$ cat src/rtl/muldiv_pkg.sv
// ============================================================================
// Module  : muldiv_pkg
// Purpose : Shared funct3 codes, FSM encoding and sizing helpers for muldiv_seq
// Revision: 1.0  initial release
// ============================================================================
`default_nettype none

package muldiv_pkg;

   localparam int MD_XLEN = 32;

   localparam logic [2:0] MD_MUL    = 3'b000;
   localparam logic [2:0] MD_MULH   = 3'b001;
   localparam logic [2:0] MD_MULHSU = 3'b010;
   localparam logic [2:0] MD_MULHU  = 3'b011;
   localparam logic [2:0] MD_DIV    = 3'b100;
   localparam logic [2:0] MD_DIVU   = 3'b101;
   localparam logic [2:0] MD_REM    = 3'b110;
   localparam logic [2:0] MD_REMU   = 3'b111;

   typedef enum logic [1:0] {
      S_IDLE = 2'd0,
      S_RUN  = 2'd1,
      S_FIX  = 2'd2,
      S_DONE = 2'd3
   } state_t;

   // One extra bit so the counter can represent XLEN itself.
   function automatic int cnt_width(input int xlen);
      return $clog2(xlen) + 1;
   endfunction

   localparam int MD_CNT_W = cnt_width(MD_XLEN);

endpackage

`default_nettype wire

$ cat src/rtl/muldiv_step.sv
// ============================================================================
// Module  : muldiv_step
// Purpose : One combinational iteration of shift-add multiply / restoring divide
// Revision: 1.0  initial release
// ============================================================================
`default_nettype none

module muldiv_step #(
   parameter int XLEN = 32
) (
   input  logic                i_div,
   input  logic [2*XLEN-1:0]   i_acc,
   input  logic [XLEN-1:0]     i_opnd,
   output logic [2*XLEN-1:0]   o_acc,
   output logic                o_qbit
);

   logic [XLEN:0] w_sum;
   logic [XLEN:0] w_rem_sh;
   logic [XLEN:0] w_diff;

   // Multiply: acc = {partial product, remaining multiplier}, shifted right.
   // Divide:   acc = {partial remainder, remaining dividend}, shifted left;
   // the quotient bit is returned separately and ORed into bit 0 by the caller.
   always_comb begin
      w_sum    = {1'b0, i_acc[2*XLEN-1:XLEN]} + (i_acc[0] ? {1'b0, i_opnd} : {(XLEN+1){1'b0}});
      w_rem_sh = {i_acc[2*XLEN-1:XLEN], i_acc[XLEN-1]};
      w_diff   = w_rem_sh - {1'b0, i_opnd};
      o_qbit   = i_div & ~w_diff[XLEN];
      if (i_div) begin
         o_acc = {(w_diff[XLEN] ? w_rem_sh[XLEN-1:0] : w_diff[XLEN-1:0]),
                  i_acc[XLEN-2:0], 1'b0};
      end else begin
         o_acc = {w_sum, i_acc[XLEN-1:1]};
      end
   end

endmodule

`default_nettype wire

$ cat src/rtl/muldiv_seq.sv
// ============================================================================
// Module  : muldiv_seq
// Purpose : Iterative RV32M multiply/divide sequencer with pipeline stall
// Revision: 1.0  initial release
// ============================================================================
`default_nettype none

module muldiv_seq
   import muldiv_pkg::*;
#(
   parameter int XLEN = MD_XLEN
) (
   input  logic              clk,
   input  logic              rst_n,
   input  logic              start,
   input  logic [2:0]        funct,
   input  logic [XLEN-1:0]   a,
   input  logic [XLEN-1:0]   b,
   input  logic              kill,
   output logic              busy,
   output logic              stall,
   output logic              done,
   output logic [XLEN-1:0]   result
);

   localparam int CNT_W = cnt_width(XLEN);
   localparam logic [XLEN-1:0] C_MIN_NEG = {1'b1, {(XLEN-1){1'b0}}};

   state_t                r_state;
   state_t                w_state_nxt;
   logic [2:0]            r_funct;
   logic [XLEN-1:0]       r_opb;
   logic [2*XLEN-1:0]     r_acc;
   logic                  r_neg;
   logic [CNT_W-1:0]      r_cnt;
   logic [XLEN-1:0]       r_result;

   logic                  w_accept;
   logic                  w_sgn_a;
   logic                  w_sgn_b;
   logic [XLEN-1:0]       w_mag_a;
   logic [XLEN-1:0]       w_mag_b;
   logic                  w_neg;
   logic                  w_div0;
   logic                  w_ovf;
   logic                  w_special;
   logic [XLEN-1:0]       w_spec_res;
   logic                  w_last;
   logic [2*XLEN-1:0]     w_step_acc;
   logic                  w_qbit;
   logic [2*XLEN-1:0]     w_prod;
   logic [XLEN-1:0]       w_quo;
   logic [XLEN-1:0]       w_rem;
   logic [XLEN-1:0]       w_fix_res;

   // ---------------------------------------------------------------- accept
   always_comb begin
      w_accept   = (r_state == S_IDLE) && start && !kill;
      w_sgn_a    = a[XLEN-1] && (funct == MD_MULH || funct == MD_MULHSU ||
                                 funct == MD_DIV  || funct == MD_REM);
      w_sgn_b    = b[XLEN-1] && (funct == MD_MULH || funct == MD_DIV || funct == MD_REM);
      w_mag_a    = w_sgn_a ? (~a + 1'b1) : a;
      w_mag_b    = w_sgn_b ? (~b + 1'b1) : b;
      // Remainder follows the dividend; everything else is the sign product.
      w_neg      = (funct == MD_REM) ? w_sgn_a : (w_sgn_a ^ w_sgn_b);
      w_div0     = funct[2] && (b == '0);
      w_ovf      = (funct == MD_DIV || funct == MD_REM) && (a == C_MIN_NEG) && (b == '1);
      w_special  = w_div0 || w_ovf;
      w_spec_res = '0;
      if (w_div0) begin
         w_spec_res = funct[1] ? a : '1;
      end else if (w_ovf) begin
         w_spec_res = funct[1] ? '0 : C_MIN_NEG;
      end
   end

   // ---------------------------------------------------------------- iterate
   muldiv_step #(.XLEN(XLEN)) u_step (
      .i_div  (r_funct[2]),
      .i_acc  (r_acc),
      .i_opnd (r_opb),
      .o_acc  (w_step_acc),
      .o_qbit (w_qbit)
   );

   // ---------------------------------------------------------------- sign fix
   always_comb begin
      w_prod = r_neg ? (~r_acc + 1'b1) : r_acc;
      w_quo  = r_neg ? (~r_acc[XLEN-1:0] + 1'b1) : r_acc[XLEN-1:0];
      w_rem  = r_neg ? (~r_acc[2*XLEN-1:XLEN] + 1'b1) : r_acc[2*XLEN-1:XLEN];
      case (r_funct)
         MD_MUL:                    w_fix_res = w_prod[XLEN-1:0];
         MD_MULH, MD_MULHSU,
         MD_MULHU:                  w_fix_res = w_prod[2*XLEN-1:XLEN];
         MD_DIV, MD_DIVU:           w_fix_res = w_quo;
         default:                   w_fix_res = w_rem;
      endcase
   end

   // ---------------------------------------------------------------- FSM
   always_ff @(posedge clk or negedge rst_n) begin
      if (!rst_n) begin
         r_state <= S_IDLE;
      end else begin
         r_state <= w_state_nxt;
      end
   end

   always_comb begin
      w_state_nxt = r_state;
      w_last      = (r_cnt == CNT_W'(XLEN - 1));
      case (r_state)
         S_IDLE:  if (start) w_state_nxt = w_special ? S_DONE : S_RUN;
         S_RUN:   if (w_last) w_state_nxt = S_FIX;
         S_FIX:   w_state_nxt = S_DONE;
         default: w_state_nxt = S_IDLE;
      endcase
      if (kill) w_state_nxt = S_IDLE;
      busy   = (r_state != S_IDLE);
      done   = (r_state == S_DONE);
      stall  = ((r_state == S_IDLE) && start) || busy;
      result = r_result;
   end

   // ---------------------------------------------------------------- datapath
   always_ff @(posedge clk or negedge rst_n) begin
      if (!rst_n) begin
         r_funct  <= '0;
         r_opb    <= '0;
         r_acc    <= '0;
         r_neg    <= 1'b0;
         r_cnt    <= '0;
         r_result <= '0;
      end else if (w_accept) begin
         r_funct <= funct;
         r_opb   <= w_mag_b;
         r_acc   <= {{XLEN{1'b0}}, w_mag_a};
         r_neg   <= w_neg;
         r_cnt   <= '0;
         if (w_special) r_result <= w_spec_res;
      end else if (r_state == S_RUN) begin
         r_acc <= w_step_acc | {{(2*XLEN-1){1'b0}}, w_qbit};
         r_cnt <= r_cnt + 1'b1;
      end else if (r_state == S_FIX && !kill) begin
         r_result <= w_fix_res;
      end
   end

endmodule

`default_nettype wire

$ cat config.mk
export PLATFORM = asap7
export DESIGN_NAME = muldiv_seq
export DESIGN_NICKNAME = d
export VERILOG_FILES = /design/src/rtl/muldiv_pkg.sv /design/src/rtl/muldiv_step.sv /design/src/rtl/muldiv_seq.sv
export SDC_FILE = /design/constraint.sdc
export NUM_CORES = 1
export LEC_CHECK = 0
export ABC_AREA = 1
export BUFFER_PORTS_ARGS = -buffer_cell BUFx3_ASAP7_75t_R
export CAP_MARGIN = 10
export CORE_MARGIN = 1.2
export CORE_UTILIZATION = 60
export CORNER = TC
export CTS_CLUSTER_DIAMETER = 50
export DETAILED_ROUTE_END_ITERATION = 12
export PLACE_DENSITY_LB_ADDON = 0.1
export SLEW_MARGIN = 10
export SYNTH_ARGS = -nofsm -noshare
export SYNTH_HDL_FRONTEND = slang
export SYNTH_SLANG_ARGS = --single-unit
$ cat constraint.sdc
# times in ps, capacitances in fF
create_clock -name clk -period 920 [get_ports clk]
set_clock_uncertainty 15 [all_clocks]
set_input_delay 230 -clock clk [delete_from_list [all_inputs] [get_ports clk]]
set_output_delay 230 -clock clk [all_outputs]
set_load 10 [all_outputs]
======== Yosys cells after proc, flatten, opt, wreduce, memory -nomap -nowiden ========
Index checks and enable logic that the tools add are counted.
cells by class
  add/subtract/negate cells ............... 8
  equality and inequality tests ........... 19
  multiplexer cells ....................... 27
  bitwise gates (word level) .............. 9
  reduce and logical (&&, ||, !) cells .... 27
operator list
  cell                     count
  $mux W32                 14
  $mux W64                 4
  $add A32 B1 Y32 const B  4
  $not A32 Y32             4
  $pmux W32 S3             1
  $add A64 B1 Y64 const B  1
  $eq A32 B32 Y1 const B   2
  $not A64 Y64             1
  $or A64 B1 Y64           1
  $add A32 B33 Y33         1
  $sub A33 B32 Y33         1
  $logic_not A32 Y1        1
  $eq A3 B3 Y1 const B     4
  $mux W6                  2
  $eq A3 B2 Y1 const B     3
  $logic_and A1 B1 Y1      8
  $logic_or A1 B1 Y1       8
  $mux W2                  4
  $add A6 B1 Y6 const B    1
  $eq A3 B1 Y1 const B     2
  $eq A6 B5 Y1 const B     1
  $ne A3 B3 Y1 const B     2
  $pmux W2 S3              1
  $reduce_bool A2 Y1       3
  other kinds (15)         16
word-level totals
  bits in registers ....................... 140
  input port bits ......................... 71
  output and inout bits ................... 35
  word-level logic and storage cells ...... 97

======== Logic depth before layout (Yosys ltp) ========
Gate-level depths: netlist of run 1.
  depth after elaboration ................. 9
  mapped depth ............................ 16
  depth with buffers taken out ............ 15

======== By module ========
A second synthesis of run 1 with hierarchy kept.
second synthesis, totals
  cell total of the unflattened synthesis .. 2906
  area, all modules ....................... 319.302 um^2
modules (own cells, without submodules)
  module       instances  cells an instance  area each (um^2)  sequential area each (um^2)
  muldiv_seq   1          1711               201.496           53.071
  muldiv_step  1          1195               117.806           0.000

======== Worst setup path after synthesis of run 1 ========
OpenSTA, ideal clock, no wires.
  path type ............................... input port to flip-flop
  start ................................... input port b[2]
  end ..................................... register r_result[29], in the netlist result[29]
  setup time .............................. 25.6 ps
  data arrival time ....................... 511.1 ps
  required time ........................... 879.4 ps
  slack ................................... 368.3 ps
  cell stages on the path ................. 15
  path buffers ............................ 2
  path through ............................ INVx1 -> NAND2x1 -> OR3x1 -> NOR2x2 -> NAND2x2 -> INVx2 -> NAND2x2 -> NOR2x2 -> AND2x2 -> OAI21x1 -> NAND2x2 -> BUFx6f -> BUFx12f -> NOR2x2 -> AOI21x1
between the ends
  longest elaborated chain between the ends .. 6
  elaborated cells between the ends (all ways) .. 11
  classes of those cells .................. 2 x eq/ne; 4 x mux; 5 x reduce/logical
RTL lines
  element               line               RTL
  from (decl)           muldiv_seq.sv:18   input logic [XLEN-1:0] b,
  $eq A32 B32 Y1        muldiv_seq.sv:67   w_ovf = (funct == MD_DIV || funct == MD_REM) && (a == C_MIN_NEG) && (b == '1);
  $logic_and A1 B1 Y1   muldiv_seq.sv:67
  $mux W32              muldiv_seq.sv:72   end else if (w_ovf) begin
  $mux W32              muldiv_seq.sv:70   if (w_div0) begin
  $mux W32              muldiv_seq.sv:140  if (w_special) r_result <= w_spec_res;
  $mux W32              muldiv_seq.sv:134  end else if (w_accept) begin
  to (signal assigned)  muldiv_seq.sv:140
  to (signal assigned)  muldiv_seq.sv:145  r_result <= w_fix_res;
  to (decl)             muldiv_seq.sv:36   logic [XLEN-1:0] r_result;
Parallel ways exist; a longest one is shown, timed or not. The select of a mux whose other input is x is not followed.
A chain may end at the register's enable or synchronous reset.

======== Worst setup path in the final report of run 1 ========
  start ................................... register r_acc[31]
  end ..................................... register r_acc[33]
between the ends
  longest elaborated chain between the ends .. 6
RTL lines
  element                 line               RTL
  from (decl)             muldiv_seq.sv:33   logic [2*XLEN-1:0] r_acc;
  from (signal assigned)  muldiv_seq.sv:137  r_acc <= {{XLEN{1'b0}}, w_mag_a};
  from (signal assigned)  muldiv_seq.sv:142  r_acc <= w_step_acc | {{(2*XLEN-1){1'b0}}, w_qbit};
  $sub A33 B32 Y33        muldiv_step.sv:28  w_diff = w_rem_sh - {1'b0, i_opnd};
  $mux W32                muldiv_step.sv:31  o_acc = {(w_diff[XLEN] ? w_rem_sh[XLEN-1:0] : w_diff[XLEN-1:0]),
  $mux W64                muldiv_step.sv:30  if (i_div) begin
  $or A64 B1 Y64          muldiv_seq.sv:142
  $mux W64                muldiv_seq.sv:141  end else if (r_state == S_RUN) begin
  $mux W64                muldiv_seq.sv:134
No other way between the ends. The select of a mux whose other input is x is not followed.

==> results.yml, run 1 <==
routing:
  post_drt_wl_per_cell_um: 2.77
  wl_um: 8670
  drc: 0
  ant_nets: 0
  avgViaCountPerCell: 8.12
  dr.pass1.iters: 4
  dr.first_iter.drc_count: 453
  vias: 25500
sta:
  slew_viol_final: 0
  relSlewSlack: 0.147
  timing.final.hold_violations: 0
  period_needed_ps: 659
  setup_viol: 0
  fmax_mhz: 1520
  fin_setup_tns_ps: 0
  tightest_slew_ps: 273
  finalCritPeriodShare: 0.716
  rsz0062_at_grt: "false"
critical_path:
  start_kind: "register"
  crit_arrival_ps: 696
  path_max_fanout: 42
  rrSetupSlack_ps: 261
  required_ps: 957
  path_class: "register to register"
  worstSetupEndpointType: "register"
power:
  sw_frac_of_total: 0.565
  p_clk_frac: 0.077
  p_int_mw: 1.38
  leakagePower_nw: 238
  p_sw_mw: 1.80
  combPwrFrac: 0.765
  max-vdd-ir-drop_v: 0.00335
  powerDensity_mw_per_mm2: 9690
  seqPwrFrac: 0.158
clocking:
  cts-root-buf: "BUFx8"
  clockBufferDepth: 2
  cts_tree: "done"
  cts_setup_buffers: 0
  path_clk_slew_ps: 15
  clk_latency_ps: 106
  cts_hold_buffers: 0
  cts_sinks: 140
  cts_buffers: 17
  cts_resized: 0
  htree_num_levels: 4
floorplan:
  core_area_um2: 517
  die_area_um2: 637
  dieHeight_um: 25.2
  initial_core_util: 0.605
  row_count: 84
  io_pins: 106
  die_x_um: 25.2
yosys:
  synthTopCellsByArea: "DFFASRHQNx1 17%, NAND2x1 11%, OAI21x1 10%"
  synth_most_common_cell: "NAND2x1"
  netlist_area_um2: 313
  synthTopCellsByCount: "397 x NAND2x1, 370 x NOR2x1, 338 x INVx1, 278 x OAI21x1, 259 x AOI21x1"
  ys.flop_type: "DFFASRHQNx1"
  synth_largest_area_cell: "DFFASRHQNx1"
  ys_seq_elements: 140
  synth.distinct_cells: 49
  synth_top_area_frac: 0.170
  avgSynthCellArea_um2: 0.111
  yosysWarnings: 1
  ys_seq_area_frac: 0.170
  synthCells: 2829
  synthArstFlopShare: 1.00
global_routing:
  grt_max_degree: 83
  grt_usage: 0.162
  grt_pass1_wl_um: 12800
  grt-ovfl-total: 0
  grt_pass1_vias: 22100
layout:
  fin_util: 0.634
  drive_gt1_frac: 0.198
  nets: 3027
  num_antenna_cells: 0
  area_growth_pct: 4.77
status:
  outcome: "finished, final reports clean"
flow_run:
  maxCapViolations: 0
placement:
  hpwlAfterDp_um: 7020
  io_buffers: 105
  place_congestion: 0.643
hold_path:
  min_path_type: "register to register"
## layout by cell type, fill, tap and decap left out, types with 25 or more instances in the layout
cell type    Yosys  routed
DFFASRHQNx1    140     140
AOI21x1        259     259
TIEHIx1          1     140
XOR2x2         135     135
NAND3x1         31      31
AND2x2          91      91
OA21x2         105     105
AO21x1         204     204
NOR2x1         370     370
XNOR2x2         25      25
BUFx3           21     119
OAI21x1        278     278
INVx1          338     336
AND3x1          82      82
OR3x1           48      48
NAND2x1        397     397
## final timing paths
kind | cells after the start | endpoint | from
setup / recovery | 13 | r_acc[33] | r_acc[31]
hold / removal | 1 | r_cnt[2] | r_cnt[2]
setup reg to reg | 13 | r_acc[33] | r_acc[31]
hold reg to reg | 1 | r_cnt[2] | r_cnt[2]
max in group asynchronous | 2 | r_acc[36] | rst_n
min in group asynchronous | 1 | result[29] | rst_n
## kinds of logic after synthesis
group | count (synthesis) | synth area share
DFF | 140 | 0.170
AOI/OAI and AO/OA | 896 | 0.316
other | 1 | 0.000140
xor gates and xnor gates | 165 | 0.0848
buffers and inverters | 520 | 0.101
adders and majority gates | 2 | 0.00130
and+or+nand+nor | 1105 | 0.327
## flip-flops by register name, summed over array words and instances, names as in the netlist
| name | flops |
|---|---|
| r_state | 2 |
| result | 32 |
| r_acc | 64 |
| r_cnt | 6 |
| r_neg | 1 |
| r_funct | 3 |
| r_opb | 32 |
## critical path, stage by stage, from the launching register on
cell and delay, ps:
DFFASRHQNx1 90, INVx1 54, NOR2x1 35, FAx1 54, INVx1 31, AOI21x1 22, OAI21x1 17, OAI21x1 29
NAND2x1 19, AOI21x1 16, OAI21x1 19, NAND2x2 108, AOI211x1 59, OAI21x1 20
## power by group through the flow
stage | registers (mW) | logic, mW | clock network [mW]
6_report | 0.501 | 2.43 | 0.244
5_1_grt | 0.506 | 2.51 | 0.252
4_1_cts | 0.496 | 2.40 | 0.243
3_5_place_dp | 0.499 | 2.40 | 0
3_3_place_gp | 0.497 | 2.38 | 0
2_1_floorplan | 0.363 | 2.28 | 0
## layout make-up
type / instances / area, um2
Clock inverter: 12 / 2.07
Multi-Input combinational cell: 2168 / 228
Timing Repair Buffer: 125 / 11.2
Inverter: 362 / 16.3
Tie cell: 140 / 6.12
Fill cell: 3044 / 189
Clock buffer: 20 / 5.89
Tap cell: 168 / 4.90
Sequential cell: 140 / 53.1
## metal layers
layer,global-route usage,wire (um)
M4,0.0648,1460
M3,0.311,4060
M7,0,0
M5,0.0220,127
M6,0,8
M2,0.392,3020
## through the flow
step / std cells / instance area (um2) / setup WS (ps) / power, mW / hold WS (ps)
finish: 3135 / 328 / 261 / 3.18 / 43.4
global route: 3135 / 328 / 251 / 3.27 / 44.8
CTS: 3135 / 328 / 295 / 3.14 / 43.7
detailed placement: 3103 / 320 / 225 / 2.90 / 44.1
global placement: 3103 / 320 / 233 / 2.88 / 43.0
floorplan: 2968 / 319 / 368 / 2.64 / 39.7
Note: power is estimated with default switching activity, not from simulation.
==> inputs of run 2 (changes only) <==
--- a/config.mk
+++ b/config.mk
@@ -5,11 +5,11 @@
 export SDC_FILE = /design/constraint.sdc
 export NUM_CORES = 1
 export LEC_CHECK = 0
-export ABC_AREA = 1
+export ABC_AREA = 0
 export BUFFER_PORTS_ARGS = -buffer_cell BUFx3_ASAP7_75t_R
 export CAP_MARGIN = 10
 export CORE_MARGIN = 1.2
-export CORE_UTILIZATION = 60
+export CORE_UTILIZATION = 57
 export CORNER = TC
 export CTS_CLUSTER_DIAMETER = 50
 export DETAILED_ROUTE_END_ITERATION = 12
==> constraint.sdc (replaced) <==
# times in ps, capacitances in fF
create_clock -name clk -period 600 [get_ports clk]
set_clock_uncertainty 15 [all_clocks]
set_input_delay 150 -clock clk [delete_from_list [all_inputs] [get_ports clk]]
set_output_delay 150 -clock clk [all_outputs]
set_load 10 [all_outputs]
==> run 2 against run 1 <==
Net effect:
- combinational power fell by 9.1%
- setup slack got worse by 230 ps
- critical path depth rose by 1
- clock-buffer cell count rose by 1
- synthesized area fell by 16%
- critical path type unchanged
==> results.yml, run 2 <==
routing:
  post_drt_wl_per_cell_um: 3.06
  ant_nets: 0
  drc: 0
  vias: 22800
  wl_um: 7730
  avgViaCountPerCell: 9.03
  dr.first_iter.drc_count: 682
  dr.pass1.iters: 5
sta:
  setup_viol: 0
  fin_setup_tns_ps: 0
  relSlewSlack: 0.285
  timing.final.hold_violations: 0
  slew_viol_final: 0
  fmax_mhz: 1750
  rsz0062_at_grt: "false"
  finalCritPeriodShare: 0.954
  period_needed_ps: 572
  tightest_slew_ps: 229
yosys:
  synthCells: 2184
  synthTopCellsByCount: "255 x AO21x1, 219 x XNOR2x2, 166 x BUFx2, 157 x INVx1, 152 x AND2x2"
  synth.distinct_cells: 46
  ys_seq_elements: 140
  synth_top_area_frac: 0.202
  synthTopCellsByArea: "DFFASRHQNx1 20%, XNOR2x2 13%, AO21x1 8.5%"
  netlist_area_um2: 263
  ys.flop_type: "DFFASRHQNx1"
  synth_most_common_cell: "AO21x1"
  avgSynthCellArea_um2: 0.120
  synthArstFlopShare: 1.00
  ys_seq_area_frac: 0.202
  yosysWarnings: 1
  synth_largest_area_cell: "DFFASRHQNx1"
global_routing:
  grt_pass1_wl_um: 11200
  grt_usage: 0.159
  grt-ovfl-total: 0
  grt_pass1_vias: 19000
  grt_max_degree: 82
clocking:
  clockBufferDepth: 2
  clk_latency_ps: 88
  cts_sinks: 140
  cts_hold_buffers: 0
  cts_tree: "done"
  cts-root-buf: "BUFx8"
  path_clk_slew_ps: 14
  cts_buffers: 17
  cts_setup_buffers: 0
  htree_num_levels: 4
  cts_resized: 0
power:
  report.power.total_mw: 3.17
  leakagePower_nw: 228
  powerDensity_mw_per_mm2: 11100
  max-vdd-ir-drop_v: 0.00901
floorplan:
  initial_core_util: 0.584
  core_area_um2: 450
  die_x_um: 23.9
  row_count: 78
  io_pins: 106
  dieHeight_um: 23.9
  die_area_um2: 570
placement:
  dp.cells: 2494
  dpl_cell_area_um2: 278
  place_congestion: 0.627
  hpwlAfterDp_um: 5920
  io_buffers: 105
hold_path:
  min_path_type: "register to register"
  hp-start: "result[26]"
  min_to: "result[26]"
  holdPathStages: 1
layout:
  num_antenna_cells: 0
  fin_util: 0.634
  final_common_cell: "AO21x1"
  final_area_um2: 285
  drive_gt1_frac: 0.422
  area_growth_pct: 8.60
  nets: 2430
  largest-register: "r_acc"
  instances_no_fill: 2526
  largest_reg_flops: 64
  final_cell_mix: "255 x AO21x1, 219 x XNOR2x2, 180 x BUFx3"
critical_path:
  path_class: "register to register"
  required_ps: 657
  path_max_fanout: 11
  path_cells: "INVx1, AND2x2, FAx1, OR2x2, AO221x1, AND4x1, OA211x2, OA31x2, AO21x1, AO21x1, BUFx3, AO21x1, XNOR2x2, AO222x2"
  crit_top_cell: "AO21x1"
  r2r_end: "r_acc[48]"
  rrSetupSlack_ps: 28
  slowest_delay_ps: 71
  r2r_start: "r_opb[0]"
  crit_slowest_cell: "DFFASRHQNx1"
  worstSetupEndpointType: "register"
  crit_arrival_ps: 630
  reg2reg_depth: 14
  start_kind: "register"
status:
  outcome: "finished, final reports clean"
flow_run:
  maxCapViolations: 0
-- run 2: layout make-up --
type,count,area [um2]
Clock buffer,21,5.99
Tie cell,140,6.12
Tap cell,156,4.55
Timing Repair Buffer,190,17.2
Clock inverter,11,1.81
Fill cell,2546,165
Multi-Input combinational cell,1710,190
Inverter,158,6.94
Sequential cell,140,53.1
-- run 2: per-layer routing --
metal	track usage	routed length [um]	vias up
M1	-	-	7938
M2	0.387	2720	12600
M3	0.301	3540	2137
M4	0.0695	1320	153
M5	0.0243	149	2
M6	0	0	0
M7	0	0	-
-- run 2: kinds of logic (layout without fill, tap and decap cells) --
kind of cell,after synthesis,after routing,synth area share
AO/OA/AOI/OAI,725,725,0.309
XOR/XNOR,257,257,0.157
adder cells (fa/ha/maj),31,31,0.0160
buffers and inverters,333,380,0.0760
flip-flops,140,140,0.202
other,1,140,0.000166
AND/OR/NAND/NOR,697,697,0.240
-- run 2: report_power, final --
part | leakage, nW | switching [mW] | internal (mW)
clock network | 10.9 | 0.151 | 0.223
registers | 24.7 | 0.179 | 0.401
logic | 193 | 1.09 | 1.12
total | 228 | 1.42 | 1.74
-- run 2: worst max-delay path, delay by kind of cell, from the launching register on --
| family | cells | cell delay [ps] |
|---|---|---|
| flops | 1 | 71 |
| simple gates | 3 | 92 |
| fa+ha+maj | 1 | 32 |
| buf+inv | 2 | 67 |
| xor+xnor | 1 | 35 |
| compound gates | 7 | 246 |
-- run 2: worst max-delay path by stage --
stage,slack (ps),end,depth (start not counted),startpoint
finish,28,r_acc[48],14,r_opb[0]
detailed placement,5,result[14],12,a[2]
global placement,13,result[12],12,a[2]
floorplan,3,r_acc[49],18,r_acc[0]
CTS,34,r_acc[60],13,r_opb[0]
global route,14,r_acc[48],14,r_opb[0]
-- run 2: stage by stage --
stage / hold slack [ps] / setup slack, ps
4_1_cts: 43.9 / 34.1
5_1_grt: 45.2 / 13.7
3_5_place_dp: 44.2 / 4.55
6_report: 44.1 / 27.7
3_3_place_gp: 43.6 / 13.5
2_1_floorplan: 41.0 / 3.34
